**src/rtl/player_mover.sv**
```systemverilog
`default_nettype none
// ============================================================================
// Module      : player_mover
// Description : Grid-collision player pose stepper (rotate, step, slide on walls)
// Revision    : 1.0 - initial release
// ============================================================================
module player_mover #(
  parameter int SPEED       = 16,
  parameter int TURN        = 2,
  parameter int SPAWN_X     = 384,
  parameter int SPAWN_Y     = 384,
  parameter int SPAWN_ANGLE = 0
) (
  input  logic        clock,
  input  logic        reset,
  input  logic        init,
  input  logic        start,
  output logic        done,
  input  logic        key_fwd,
  input  logic        key_back,
  input  logic        key_left,
  input  logic        key_right,
  output logic [5:0]  grid_x,
  output logic [4:0]  grid_y,
  input  logic [2:0]  grid_out,
  output logic [13:0] pos_x,
  output logic [12:0] pos_y,
  output logic [7:0]  angle
);

  typedef enum logic [2:0] {
    S_IDLE, S_ROTATE, S_CALC, S_READ_X, S_CHECK_X, S_READ_Y, S_CHECK_Y, S_DONE
  } state_t;

  state_t             r_state;
  logic               r_fwd, r_back, r_left, r_right;
  logic signed [14:0] r_cx;
  logic signed [13:0] r_cy;

  // First quadrant of round(127*sin(2*pi*k/256)), k = 0..64.
  function automatic logic [6:0] quarter_sin(input logic [6:0] k);
    logic [6:0] t;
    case (k)
      7'd0:  t = 7'd0;   7'd1:  t = 7'd3;   7'd2:  t = 7'd6;   7'd3:  t = 7'd9;   7'd4:  t = 7'd12;
      7'd5:  t = 7'd16;  7'd6:  t = 7'd19;  7'd7:  t = 7'd22;  7'd8:  t = 7'd25;  7'd9:  t = 7'd28;
      7'd10: t = 7'd31;  7'd11: t = 7'd34;  7'd12: t = 7'd37;  7'd13: t = 7'd40;  7'd14: t = 7'd43;
      7'd15: t = 7'd46;  7'd16: t = 7'd49;  7'd17: t = 7'd51;  7'd18: t = 7'd54;  7'd19: t = 7'd57;
      7'd20: t = 7'd60;  7'd21: t = 7'd63;  7'd22: t = 7'd65;  7'd23: t = 7'd68;  7'd24: t = 7'd71;
      7'd25: t = 7'd73;  7'd26: t = 7'd76;  7'd27: t = 7'd78;  7'd28: t = 7'd81;  7'd29: t = 7'd83;
      7'd30: t = 7'd85;  7'd31: t = 7'd88;  7'd32: t = 7'd90;  7'd33: t = 7'd92;  7'd34: t = 7'd94;
      7'd35: t = 7'd96;  7'd36: t = 7'd98;  7'd37: t = 7'd100; 7'd38: t = 7'd102; 7'd39: t = 7'd104;
      7'd40: t = 7'd106; 7'd41: t = 7'd107; 7'd42: t = 7'd109; 7'd43: t = 7'd111; 7'd44: t = 7'd112;
      7'd45: t = 7'd113; 7'd46: t = 7'd115; 7'd47: t = 7'd116; 7'd48: t = 7'd117; 7'd49: t = 7'd118;
      7'd50: t = 7'd120; 7'd51: t = 7'd121; 7'd52: t = 7'd122; 7'd53: t = 7'd122; 7'd54: t = 7'd123;
      7'd55: t = 7'd124; 7'd56: t = 7'd125; 7'd57: t = 7'd125; 7'd58: t = 7'd126; 7'd59: t = 7'd126;
      7'd60: t = 7'd126; 7'd61: t = 7'd127; 7'd62: t = 7'd127; 7'd63: t = 7'd127;
      default: t = 7'd127;
    endcase
    return t;
  endfunction

  // Full-circle sine folded onto the quarter table; cosine is sine advanced by 64.
  function automatic logic signed [7:0] sin_q(input logic [7:0] a);
    logic [6:0] mag;
    mag = a[6] ? quarter_sin(7'd64 - {1'b0, a[5:0]}) : quarter_sin({1'b0, a[5:0]});
    return a[7] ? 8'(-{1'b0, mag}) : {1'b0, mag};
  endfunction

  logic signed [7:0]  w_cos, w_sin;
  logic signed [31:0] w_dx, w_dy, w_step_x, w_step_y;
  logic signed [14:0] w_cx;
  logic signed [13:0] w_cy;
  logic [13:0]        w_next_x;

  always_comb begin
    w_cos    = sin_q(angle + 8'd64);
    w_sin    = sin_q(angle);
    w_dx     = (32'(w_cos) * SPEED) >>> 7;
    w_dy     = (32'(w_sin) * SPEED) >>> 7;
    w_step_x = 32'sd0;
    w_step_y = 32'sd0;
    if (r_fwd && !r_back) begin
      w_step_x = w_dx;
      w_step_y = w_dy;
    end else if (r_back && !r_fwd) begin
      w_step_x = -w_dx;
      w_step_y = -w_dy;
    end
    w_cx     = 15'($signed({1'b0, pos_x}) + w_step_x);
    w_cy     = 14'($signed({1'b0, pos_y}) + w_step_y);
    // Negative sign bit means the candidate left the map; the grid answer is then moot.
    w_next_x = (!r_cx[14] && grid_out == 3'd0) ? r_cx[13:0] : pos_x;
  end

  always_ff @(posedge clock or negedge reset) begin
    if (!reset) begin
      r_state <= S_IDLE;
      r_fwd   <= 1'b0;
      r_back  <= 1'b0;
      r_left  <= 1'b0;
      r_right <= 1'b0;
      r_cx    <= '0;
      r_cy    <= '0;
      pos_x   <= '0;
      pos_y   <= '0;
      angle   <= '0;
      done    <= 1'b0;
      grid_x  <= '0;
      grid_y  <= '0;
    end else if (init) begin
      r_state <= S_IDLE;
      pos_x   <= 14'(SPAWN_X);
      pos_y   <= 13'(SPAWN_Y);
      angle   <= 8'(SPAWN_ANGLE);
      done    <= 1'b0;
      grid_x  <= '0;
      grid_y  <= '0;
    end else begin
      done <= 1'b0;
      case (r_state)
        S_IDLE: begin
          if (start) begin
            r_fwd   <= key_fwd;
            r_back  <= key_back;
            r_left  <= key_left;
            r_right <= key_right;
            r_state <= S_ROTATE;
          end
        end
        S_ROTATE: begin
          if (r_left && !r_right)      angle <= angle - 8'(TURN);
          else if (r_right && !r_left) angle <= angle + 8'(TURN);
          r_state <= S_CALC;
        end
        S_CALC: begin
          r_cx    <= w_cx;
          r_cy    <= w_cy;
          grid_x  <= w_cx[13:8];
          grid_y  <= pos_y[12:8];
          r_state <= S_READ_X;
        end
        S_READ_X: r_state <= S_CHECK_X;
        S_CHECK_X: begin
          // Y probe uses the already-resolved X so a blocked axis still lets the other slide.
          pos_x   <= w_next_x;
          grid_x  <= w_next_x[13:8];
          grid_y  <= r_cy[12:8];
          r_state <= S_READ_Y;
        end
        S_READ_Y: r_state <= S_CHECK_Y;
        S_CHECK_Y: begin
          if (!r_cy[13] && grid_out == 3'd0) pos_y <= r_cy[12:0];
          grid_x  <= '0;
          grid_y  <= '0;
          done    <= 1'b1;
          r_state <= S_DONE;
        end
        S_DONE:  r_state <= S_IDLE;
        default: r_state <= S_IDLE;
      endcase
    end
  end

endmodule
`default_nettype wire

```
**config.mk**
```make
export PLATFORM = ihp-sg13g2
export DESIGN_NAME = player_mover
export DESIGN_NICKNAME = d
export VERILOG_FILES = /design/src/rtl/player_mover.sv
export SDC_FILE = /design/constraint.sdc
export NUM_CORES = 1
export LEC_CHECK = 0
export BUFFER_PORTS_ARGS = -buffer_cell sg13g2_buf_2
export CAP_MARGIN = 20
export CORE_MARGIN = 20
export CORE_UTILIZATION = 55
export CTS_CLUSTER_SIZE = 5
export DETAILED_ROUTE_END_ITERATION = 8
export GPL_ROUTABILITY_DRIVEN = 0
export PLACE_DENSITY = 0.87
export REMOVE_ABC_BUFFERS = 1
export SYNTH_ARGS = -nofsm -noshare
export SYNTH_HDL_FRONTEND = slang
export SYNTH_SLANG_ARGS = --single-unit
```
**constraint.sdc**
```tcl
create_clock -name clock -period 4.1 [get_ports clock]
set_clock_uncertainty 0.05 [all_clocks]
set_input_delay 0.205 -clock clock [delete_from_list [all_inputs] [get_ports clock]]
set_output_delay 0.205 -clock clock [all_outputs]
set_load 0.01 [all_outputs]
```
# == Word level (Yosys, flattened, before mapping) ==
# Memory sizes are Yosys's and may differ from the RTL's.
# Cells that the tools add are included.
# word_totals
latch_bits,0
wordCells,93
memories,4
ff_bits,83
ram_bits,0
mem_bits_ro,1792
# op_classes
n_bitwise,1
mux,29
eq_ne,8
magnitude_cmp,0
mul,0
shifts,0
addsub,11
n_reduce_logical,26
n_div,0
# mem_list
memory,depth,width,read_ports,rd_ports_with_merged_regs,wr,line,text
(no name shown),64,7,1,0,0,43,case (k)
(no name shown),64,7,1,0,0,43,
(no name shown),64,7,1,0,0,43,
(no name shown),64,7,1,0,0,43,
# ops
cell,n
$mux W14,5
$mux W8,6
$mux W13,3
$mux W15,2
$mux W7,4
$pmux W3 S8,1
$pmux W6 S3,1
$neg A7 Y8,2
$add A15 B15 Y15,1
$neg A5 Y15,1
$pmux W5 S3,1
$add A14 B14 Y14,1
$neg A5 Y14,1
$sub A7 B6 Y7 const A,2
$eq A3 B3 Y1 const B,4
$reduce_bool A2 Y1,5
$add A8 B2 Y8 const B,1
$add A8 B7 Y8 const B,1
$reduce_and A2 Y1,4
$sub A8 B2 Y8 const B,1
$eq A3 B2 Y1 const B,2
$logic_and A1 B1 Y1,6
$logic_not A1 Y1,6
$logic_not A3 Y1,2
other kinds (10),12

# == Logic depth before layout (Yosys ltp) ==
# Gate-level depths: netlist of run 1.
# An unclocked memory read counts as a cell.
# logic_depth
ltp_word,13
depth_mapped,18

# == Least setup slack after synthesis of run 1 ==
# No wires, ideal clock.
# synth_path
path_kind,reg-to-reg
start,register angle[2]
end,register grid_x[3]
required_ns,3.921
arrival_ns,2.227
stages_incl_launch_ff,17
path_slack_ns,1.694
cell_sequence,dfrbpq_1 buf_16 or4_1 buf_4 o21ai_1 o21ai_1 nand4_1 xnor2_1 and3_1 a21o_2 nor4_2 or3_1 a22oi_1 buf_8 nor4_2 or4_2 nand3_1
# synth_between
elab_chain_cells,13
elab_cells_between_ends,14
# synth_rtl
item,line,text
"start, declared",28,output logic [7:0] angle
"start signal, assigned",114,angle <= 8'(SPAWN_ANGLE);
"start signal, assigned",131,if (r_left && !r_right) angle <= angle - 8'(TURN);
"start signal, assigned",132,else if (r_right && !r_left) angle <= angle + 8'(TURN);
$add A8 B7 Y8 (*),76,w_cos = sin_q(angle + 8'd64);
$sub A7 B6 Y7,65,"mag = a[6] ? quarter_sin(7'd64 - {1'b0, a[5:0]}) : quarter_sin({1'b0, a[5:0]});"
$mem_v2 Z64 W7,-,
$mux W7,43,
$mux W7,65,
$neg A7 Y8,66,"return a[7] ? 8'(-{1'b0, mag}) : {1'b0, mag};"
$mux W8 (*),66,
$neg A5 Y15,86,w_step_x = -w_dx;
$mux W15,85,end else if (r_back && !r_fwd) begin
$mux W15 (*),82,if (r_fwd && !r_back) begin
$add A15 B15 Y15 (*),89,"w_cx = 15'($signed({1'b0, pos_x}) + w_step_x);"
$pmux W6 S3 (*),120,case (r_state)
$mux W6 (*),110,end else if (init) begin
"end signal, assigned",138,grid_x <= w_cx[13:8];
"end signal, assigned",146,grid_x <= w_next_x[13:8];
"end, declared",23,"output logic [5:0] grid_x,"
# Every way passes the cells marked *; elsewhere a longest branch is shown, timed or not.
# A chain may end at the register's enable or synchronous reset.

# == Final worst setup path of run 1 ==
# layout_path
start,register angle[5]
end,register grid_x[3]
# Same word-level chain as after synthesis.

==> run_results.csv, run 1 <==
group,metric,value,unit
critical_path,required,4.21,ns
clock_network,cts.sinks,82,
timing,final.setup.tns,0,ns
critical_path,end_kind,"flop",
logic_synthesis,netlist.area_leader.share,0.324,
finish,utilization,0.598,
critical_path,start_kind,"flop",
routing,ant_nets,0,
clock_network,cts_buffers,17,
finish,final_cells,995,
clock_network,cts_setup_buffers,0,
placed_design,post-dp-hpwl,19200,um
logic_synthesis,synth_mux_area_frac,0.0146,
timing,report.final.slew_viol_count,0,
die,die_area,36200,um^2
run_status,violations,"fanout limit",
logic_synthesis,syn_avg_cell_area,13.4,um^2
timing,finalSetupViolations,0,
routing,totalWireLength,25500,um
logic_synthesis,synth_simple_gate_area_frac,0.341,
clock_network,root_buffer,"buf_8",
logic_synthesis,synth_cells,925,
timing,hold_viol,0,
global_route,globalRoute.totalOverflow,0,
critical_path,critPathTopFamily,"simple AND/OR/NAND/NOR gates",
routing,remaining_drc_errors,0,
finish,nets,994,
logic_synthesis,post-synth-top-area-cell,"dfrbpq_1",
logic_synthesis,synth_cell_types,41,
timing,fin_crit,3.28,ns
die,ios,58,
critical_path,crit_fanout,8,
min_path,hold_class,"in2async",
logic_synthesis,netlist_area,12400,um^2
global_route,grt_pass1_vias,6475,
critical_path,criticalPathCategory,"reg2reg",
critical_path,cp_num_buf_inv,4,
logic_synthesis,synth_comb_area_leader,"simple AND/OR/NAND/NOR gates",
die,row_count,39,
timing,rsz0062_at_grt,"no",
die,die_width,190,um
placed_design,placed_area,12400,um^2
logic_synthesis,ys_top_cells_by_area,"dfrbpq_1 32%, nand2_1 6.8%, o21ai_1 5.7%",
critical_path,cpPeakStageDelay,0.29,ns
timing,worstMarginPinSlew,0.418,ns
clock_network,clk_latency,0.29,ns
run_status,status,"finished, violations left",
power_and_ir_drop,p_per_area,204,nW/um^2
logic_synthesis,yosysMostFrequentCell,"nand2_1",
clock_network,postCtsHoldBufs,0,
critical_path,arrival,3.38,ns
routing,first_pass_iters,5,
clock_network,htreeDepth,4,
global_route,grt_first_pass_wirelength,40700,um
logic_synthesis,synthFlopType,"dfrbpq_1",
finish,layout-drive-gt1-share,0.0975,
critical_path,cp_slowest_cell,"a221oi_1",
die,core-area,22100,um^2
global_route,grt_usage,0.0933,
critical_path,cpMostUsedCell,"buf_1",
finish,syn_to_final_growth,6.54,%
finish,final_area,13200,um^2
timing,timing.fmax,0.305,GHz
logic_synthesis,synthXorXnorAreaFrac,0.0468,
routing,via_per_inst,6.98,
critical_path,path_cells,"buf_1 -> buf_1 -> buf_1 -> and2_1 -> a21oi_1 -> a221oi_1 -> a21o_1 -> or4_1 -> nand3_1 -> nor4_2 -> or3_1 -> a22oi_1 -> buf_1 -> nor4_2 -> or4_2 -> nand3_1",
logic_synthesis,yosys_warnings,1,
routing,drt-wirelength-per-cell,25.6,um
logic_synthesis,synth_compound_area_frac,0.169,
power_and_ir_drop,p_leak,629,nW
placed_design,portBuffers,56,
finish,antenna_cells,0,
power_and_ir_drop,max-vdd-ir-drop,0.00453,V
timing,max-slew-margin-rel,0.833,
die,die_h,190,um
routing,route.vias.total,6948,
die,initial_utilization,0.562,
routing,drtIter0Drc,537,
clock_network,cts.clk_slew.worst_paths,0.03,ns
placed_design,dp.cells,964,
clock_network,cts_tree,"built",
logic_synthesis,yosysSeqAreaShare,0.324,
timing,drv_fanout,1,
global_route,antenna_found_initial,0,
die,tap_cells,0,
run,drv_cap,0,
clock_network,clockBufferDepth,2,
logic_synthesis,synth_seq_cells,82,
timing,fin_crit_sh,0.799,
global_route,grt_max_degree,17,
logic_synthesis,synth_common_cells,"117 x nand2_1, 82 x dfrbpq_1, 78 x o21ai_1",
clock_network,ctsResizeCount,0,
[cells in the final DEF, fill, tap and decap left out, types with 10 or more instances in the layout]
cell type,netlist,final
dfrbpq_1,82,82
and3_1,15,15
and4_1,11,11
mux2_1,10,10
nand3_1,46,46
nor3_1,30,30
or2_1,10,10
nand2_1,117,117
buf_16,4,16
or4_1,18,18
nand2b_1,27,27
buf_2,13,56
nand4_1,13,13
inv_1,33,47
a221oi_1,15,15
nor4_1,11,11
a21oi_1,66,66
nor2b_1,20,20
and2_1,23,23
o21ai_1,78,78
nor2_1,73,73
nand3b_1,13,13
buf_1,62,79
a22oi_1,35,35
xnor2_1,32,32
[report_power, final]
part / total [mW] / internal [mW] / switching (mW)
clock network: 0.864 / 0.593 / 0.270
registers: 1.27 / 1.22 / 0.0465
logic: 0.564 / 0.217 / 0.347
[final timing paths]
kind / from / endpoint / slack (ns) / cells after the start
setup / recovery: angle[5]$_DFFE_PN0P_ / grid_x[3]$_DFFE_PN0P_ / 0.82 / 16
hold / removal: reset / pos_x[13]$_DFFE_PN0P_ / 0.05 / 1
setup reg to reg: angle[5]$_DFFE_PN0P_ / grid_x[3]$_DFFE_PN0P_ / 0.82 / 16
hold reg to reg: grid_y[3]$_DFFE_PN0P_ / grid_y[3]$_DFFE_PN0P_ / 0.23 / 2
max in group asynchronous: reset / angle[4]$_DFFE_PN0P_ / 3.06 / 5
min in group clock: key_left / r_left$_DFFE_PN0P_ / 0.06 / 2
[metal layers]
layer	global-route usage	up-vias	wire length (um)
Metal5	0	-	134
Metal4	0.00397	15	2100
Metal3	0.137	371	10400
Metal2	0.246	3165	12800
Metal1	-	3397	-
[flip-flops by register name, summed over array words and instances, names as in the netlist, 3 cells and up]
| name | cells |
|---|---|
| pos_x | 14 |
| grid_x | 6 |
| r_state | 3 |
| r_cy | 14 |
| pos_y | 13 |
| r_cx | 15 |
| grid_y | 5 |
| angle | 7 |
[kinds of logic after synthesis]
logic type             Yosys count
buffers and inverters          131
other                            1
flip-flops                      82
AO/OA/AOI/OAI                  208
XOR/XNOR                        40
multiplexers                    10
AND/OR/NAND/NOR                453
[layout make-up]
cell class,instances,area [um^2]
Clock inverter,14,76.2
Fill cell,1167,8870
Inverter,35,194
Sequential cell,82,4020
Timing Repair Buffer,135,1080
Multi-Input combinational cell,711,7090
Clock buffer,17,749
Tie cell,1,7.26
[through the flow]
step / power (mW) / worst slack (ns) / hold WS, ns
3_5_place_dp: 1.82 / 0.963 / 0.226
3_3_place_gp: 1.80 / 1.08 / 0.221
5_1_grt: 2.80 / 0.603 / 0.0220
6_report: 2.70 / 0.824 / 0.0469
4_1_cts: 2.70 / 0.928 / 0.0304
2_1_floorplan: 1.66 / 1.29 / 0.208
No activity file was read; power rests on OpenSTA's default activity.
==> inputs of run 2 (changes only) <==
==> constraint.sdc (replaced) <==
create_clock -name clock -period 3.2 [get_ports clock]
set_clock_uncertainty 0.05 [all_clocks]
set_input_delay 0.16 -clock clock [delete_from_list [all_inputs] [get_ports clock]]
set_output_delay 0.16 -clock clock [all_outputs]
set_load 0.01 [all_outputs]
==> run 2 against run 1 <==
Critical path depth shrank 1. The run still ends with fanout limit unresolved. Combinational power grew 30%. Sequential share of layout area shrank 0.37 points. Core utilization grew 0.73 points. Flip-flop and latch count is the same. Routed wire length shrank 0.83%. Sequential power grew 28%. Non-clock buffer count grew 15.
==> run_results.csv, run 2 (same netlist as run 1, synthesis figures left out) <==
group,metric,value,unit
critical_path,cp_slowest_cell,"a221oi_1",
finish,largest_registers,"r_cx (15), pos_x (14), r_cy (14)",
power_and_ir_drop,total_power,3.46,mW
die,die_width,190,um
timing,finalSetupViolations,0,
routing,drtIter0Drc,551,
clock_network,clk_latency,0.30,ns
timing,max-slew-margin-rel,0.832,
placed_design,dp.cells,974,
clock_network,cts_buffers,17,
finish,final_area,13400,um^2
power_and_ir_drop,p_leak,614,nW
power_and_ir_drop,power_switching,851,uW
die,initial_utilization,0.562,
clock_network,cts.sinks,82,
routing,via_per_inst,6.90,
global_route,grt_first_pass_wirelength,40500,um
routing,ant_nets,0,
die,ios,58,
run_status,violations,"fanout limit",
timing,fin_crit,2.98,ns
finish,layout_common_cells,"117 x nand2_1, 85 x buf_1, 82 x dfrbpq_1",
min_path,hold_class,"in2reg",
finish,layout-drive-gt1-share,0.100,
power_and_ir_drop,switching_share,0.246,
finish,final_cells,1010,
power_and_ir_drop,max-vdd-ir-drop,0.00838,V
critical_path,path_cells,"buf_1 -> nand2_1 -> nor4_1 -> nand3b_1 -> a22oi_1 -> a21o_1 -> o21ai_1 -> mux2_1 -> a221oi_1 -> or3_1 -> a22oi_1 -> buf_2 -> nor4_2 -> or4_2 -> nand3_1",
clock_network,clockBufferDepth,2,
finish,syn_to_final_growth,7.84,%
die,core-area,22100,um^2
die,row_count,39,
clock_network,cts.clk_slew.worst_paths,0.03,ns
power_and_ir_drop,pwr-share-seq,0.469,
die,die_area,36200,um^2
critical_path,cp_num_buf_inv,2,
routing,route.vias.total,6965,
finish,antenna_cells,0,
power_and_ir_drop,internal-power,2.61,mW
routing,remaining_drc_errors,0,
routing,first_pass_iters,6,
critical_path,cpMostUsedCell,"a22oi_1",
clock_network,cts_setup_buffers,0,
finish,nets,1009,
global_route,antenna_found_initial,0,
global_route,grt_max_degree,17,
critical_path,crit_fanout,8,
critical_path,critPathTopFamily,"simple AND/OR/NAND/NOR gates",
finish,layout_commonest_cell,"nand2_1",
finish,utilization,0.606,
critical_path,cpPeakStageDelay,0.30,ns
timing,report.final.slew_viol_count,0,
power_and_ir_drop,comb_power_share,0.211,
power_and_ir_drop,p_clk_frac,0.320,
timing,final.setup.tns,0,ns
placed_design,post-dp-hpwl,19300,um
routing,totalWireLength,25200,um
die,die_h,190,um
timing,drv_fanout,1,
global_route,globalRoute.totalOverflow,0,
placed_design,placed_area,12500,um^2
critical_path,start_kind,"flop",
placed_design,portBuffers,56,
timing,fin_crit_sh,0.932,
die,tap_cells,0,
critical_path,arrival,3.10,ns
timing,rsz0062_at_grt,"no",
clock_network,htreeDepth,4,
run_status,status,"finished, violations left",
critical_path,criticalPathCategory,"reg2reg",
global_route,grt_pass1_vias,6476,
finish,largest_reg_flops,15,
critical_path,required,3.32,ns
power_and_ir_drop,p_per_area,259,nW/um^2
timing,worstMarginPinSlew,0.422,ns
timing,hold_viol,0,
clock_network,root_buffer,"buf_8",
run,drv_cap,0,
routing,drt-wirelength-per-cell,25.0,um
finish,regMostFlops,"r_cx",
critical_path,end_kind,"flop",
global_route,grt_usage,0.0928,
clock_network,cts_tree,"built",
timing,timing.fmax,0.335,GHz
## run 2: changes by cell type in the layout (fill, tap and decap cells not counted), sizes merged
cell / before / now
buf: 152 / 162
dlygate4sd3: 0 / 5
## run 2: what timing repair did
action | in CTS | in global routing
hold buffers | 4 | 1
endpoints found under the hold margin | 4 | 1
gates resized for setup | 0 | 0
## run 2: stage by stage
| step | hold slack, ns | worst slack [ns] |
|---|---|---|
| 5_1_grt | 0.00500 | 0.0125 |
| 3_5_place_dp | 0.227 | 0.279 |
| 3_3_place_gp | 0.221 | 0.394 |
| 4_1_cts | 0.00188 | 0.269 |
| 2_1_floorplan | 0.163 | 0.386 |
| 6_report | 0.0249 | 0.217 |
## run 2: path summary, 6_finish.rpt
| kind | start | end | slack, ns | cells after the start |
|---|---|---|---|---|
| worst max-delay path | angle[2]$_DFFE_PN0P_ | grid_x[3]$_DFFE_PN0P_ | 0.22 | 15 |
| worst min-delay path | init | pos_y[12]$_DFFE_PN0P_ | 0.02 | 2 |
| worst max register to register | angle[2]$_DFFE_PN0P_ | grid_x[3]$_DFFE_PN0P_ | 0.22 | 15 |
| worst min register to register | grid_y[4]$_DFFE_PN0P_ | grid_y[4]$_DFFE_PN0P_ | 0.24 | 2 |
| max in group asynchronous | reset | r_cx[0]$_DFFE_PN0P_ | 2.08 | 5 |
| min in group asynchronous | reset | r_cx[14]$_DFFE_PN0P_ | 0.04 | 1 |
## run 2: power by group through the flow
stage	Combinational, mW	Sequential (mW)	Clock [mW]
after floorplan	0.490	1.64	0
after global placement	0.690	1.63	0
after detailed placement	0.707	1.64	0
after CTS	0.718	1.62	1.12
after global routing	0.802	1.64	1.16
final	0.732	1.62	1.11
## run 2: final cells by class
type / count / area [um^2]
sequential: 82 / 4020
clock inverter: 14 / 76.2
multi-input combinational: 711 / 7090
inverter: 35 / 194
clock buffer: 17 / 749
fill: 1193 / 8710
timing repair buffer: 150 / 1240
tie: 1 / 7.26
## run 2: layer usage
| layer | share of wire | vias up | track usage | routed length (um) |
|---|---|---|---|---|
| Metal2 | 0.51 | 3191 | 0.246 | 12900 |
| Metal5 | 0.0017 | - | 0 | 43 |
| Metal1 | - | 3420 | - | - |
| Metal4 | 0.068 | 10 | 0.00124 | 1710 |
| Metal3 | 0.42 | 344 | 0.137 | 10600 |
==> inputs of run 3 (changes only) <==
--- a/config.mk
+++ b/config.mk
@@ -7,12 +7,11 @@
 export LEC_CHECK = 0
 export BUFFER_PORTS_ARGS = -buffer_cell sg13g2_buf_2
 export CAP_MARGIN = 20
-export CORE_MARGIN = 20
-export CORE_UTILIZATION = 55
+export CORE_UTILIZATION = 49
 export CTS_CLUSTER_SIZE = 5
 export DETAILED_ROUTE_END_ITERATION = 8
 export GPL_ROUTABILITY_DRIVEN = 0
-export PLACE_DENSITY = 0.87
+export PLACE_DENSITY = 0.8
 export REMOVE_ABC_BUFFERS = 1
 export SYNTH_ARGS = -nofsm -noshare
 export SYNTH_HDL_FRONTEND = slang
==> run 3 against run 2 <==
The run still ends with fanout limit unresolved. Total power hardly changed. Design area barely moved. Routed wire length down 0.89%. Die area up 4.2%. Sequential share of layout area hardly changed. Register-to-register slack got worse by 0.02 ns. Clock power about the same. Sequential power about the same. Via count shrank 4.1%. Flip-flop and latch count unchanged. Cell count is 0.20% higher. Critical path type unchanged. Largest cell class unchanged. Highest routed layer unchanged.
==> run_results.csv, run 3 (same netlist as run 1, synthesis figures left out) <==
group,metric,value,unit
run_status,status,"finished, violations left",
run_status,violations,"fanout limit",
routing,drtIter0Drc,425,
clock_network,htreeDepth,4,
critical_path,crit_fanout,8,
routing,topRoutingLayerUsed,"Metal5",
min_path,holdPathEnd,"pos_y[4]$_DFFE_PN0P_",
run,drv_cap,0,
routing,wl_metal3,11200,um
critical_path,end_kind,"flop",
critical_path,path_cells,"buf_1 -> buf_1 -> nand2b_1 -> a21oi_1 -> nor3_1 -> a22oi_1 -> a21o_1 -> o21ai_1 -> mux2_1 -> a221oi_1 -> or3_1 -> a22oi_1 -> buf_1 -> nor4_2 -> or4_1 -> nand3_1",
timing,fin_crit,3.01,ns
finish,layout-drive-gt1-share,0.0998,
finish,largest_reg_flops,15,
global_route,grt_usage,0.0900,
timing,hold_viol,0,
min_path,worstHoldStart,"init",
critical_path,criticalPathCategory,"reg2reg",
power_and_ir_drop,p_leak,763,nW
critical_path,cpPeakStageDelay,0.31,ns
routing,via_per_inst,6.60,
timing,worstMarginPinSlew,0.382,ns
critical_path,r2r_slack,0.19,ns
global_route,antenna_found_initial,0,
finish,regMostFlops,"r_cx",
timing,rsz0062_at_grt,"no",
die,ios,58,
routing,first_pass_iters,5,
global_route,globalRoute.totalOverflow,0,
die,core-area,24500,um^2
timing,timing.fmax,0.333,GHz
routing,wl_metal4,1170,um
clock_network,cts.clk_slew.worst_paths,0.03,ns
global_route,grt_first_pass_wirelength,40600,um
clock_network,cts_tree,"built",
clock_network,clk_latency,0.31,ns
placed_design,post-dp-hpwl,19500,um
finish,layout_commonest_cell,"nand2_1",
die,initial_utilization,0.505,
routing,wl_metal2,12700,um
finish,nets,1011,
timing,whs,0.00886,ns
power_and_ir_drop,p_per_area,259,nW/um^2
routing,drt-wirelength-per-cell,24.7,um
timing,report.final.slew_viol_count,0,
global_route,grt_pass1_vias,6607,
clock_network,cts_buffers,17,
timing,drv_fanout,1,
clock_network,ctsResizeCount,0,
min_path,hold_class,"in2reg",
routing,route.vias.total,6678,
routing,ant_nets,0,
die,die_width,194,um
critical_path,r2r_start,"angle[1]$_DFFE_PN0P_",
timing,max-slew-margin-rel,0.848,
clock_network,root_buffer,"buf_8",
critical_path,start_kind,"flop",
finish,antenna_cells,0,
placed_design,portBuffers,56,
finish,syn_to_final_growth,7.93,%
die,die_h,194,um
critical_path,cpMostUsedCell,"buf_1",
critical_path,arrival,3.13,ns
routing,remaining_drc_errors,0,
critical_path,r2r_cells,16,
clock_network,cts.sinks,82,
timing,fin_crit_sh,0.939,
critical_path,cp_slowest_cell,"a221oi_1",
die,tap_cells,0,
finish,largest_registers,"r_cx (15), pos_x (14), r_cy (14)",
clock_network,clockBufferDepth,2,
power_and_ir_drop,max-vdd-ir-drop,0.00995,V
die,die_area,37700,um^2
critical_path,regToRegEndpoint,"grid_x[0]$_DFFE_PN0P_",
routing,totalWireLength,25000,um
timing,final.setup.tns,0,ns
min_path,whs_path_depth,2,
timing,finalSetupViolations,0,
die,row_count,41,
finish,layout_common_cells,"117 x nand2_1, 88 x buf_1, 82 x dfrbpq_1",
critical_path,required,3.33,ns
global_route,grt_max_degree,17,
==> run 3: critical path, delay by kind of cell (launching register included) <==
kind / cells / cell delay [ns]
AOI/OAI and AO/OA: 6 / 0.99
and+or+nand+nor: 6 / 0.83
DFF: 1 / 0.27
muxes: 1 / 0.18
buffers and inverters: 3 / 0.56
==> run 3: how the worst max path moves through the flow <==
| stage | start | end | slack (ns) | cells past startpoint |
|---|---|---|---|---|
| after floorplan | angle[4]$_DFFE_PN0P_ | r_cx[11]$_DFFE_PN0P_ | 0.39 | 13 |
| after global placement | angle[1]$_DFFE_PN0P_ | r_cy[13]$_DFFE_PN0P_ | 0.17 | 14 |
| after detailed placement | angle[1]$_DFFE_PN0P_ | r_cy[13]$_DFFE_PN0P_ | 0.13 | 14 |
| after CTS | angle[1]$_DFFE_PN0P_ | r_cy[13]$_DFFE_PN0P_ | 0.12 | 14 |
| after global routing | angle[1]$_DFFE_PN0P_ | grid_x[0]$_DFFE_PN0P_ | 0.02 | 16 |
| final | angle[1]$_DFFE_PN0P_ | grid_x[0]$_DFFE_PN0P_ | 0.19 | 16 |
==> run 3: report_power, final <==
group,switching [mW],internal [mW],total [mW]
combinational,0.438,0.295,0.733
sequential,0.0587,1.56,1.62
clock,0.346,0.762,1.11
==> run 3: final cells by class <==
class / count / area [um^2]
clock buffers: 17 / 749
clock inverters: 14 / 76.2
fillers: 1411 / 11200
inverters: 35 / 194
multi-input cells: 711 / 7090
flip-flops and latches: 82 / 4020
tie cells: 1 / 7.26
repair buffers: 152 / 1250
==> run 3: stage by stage <==
stage	power, mW	setup slack [ns]	utilization	std cells	instance area (um^2)
finish	3.46	0.194	0.545	1012	13400
global route	3.61	0.0178	0.545	1012	13400
CTS	3.45	0.115	0.541	1003	13300
detailed placement	2.34	0.130	0.506	970	12400
global placement	2.32	0.171	0.506	970	12400
floorplan	2.13	0.386	-	829	11300
==> run 3: per-layer routing <==
layer,track usage,vias to the layer above
Metal1,-,3431
Metal2,0.225,3020
Metal3,0.143,225
Metal4,0.000709,2
Metal5,0,-
==> run 3: repair_timing <==
item / 4_1_cts / 5_1_grt
setup endpoints to repair: 0 / 10
endpoints found under the hold margin: 2 / 2
setup buffers: 0 / 7
hold buffers: 2 / 2
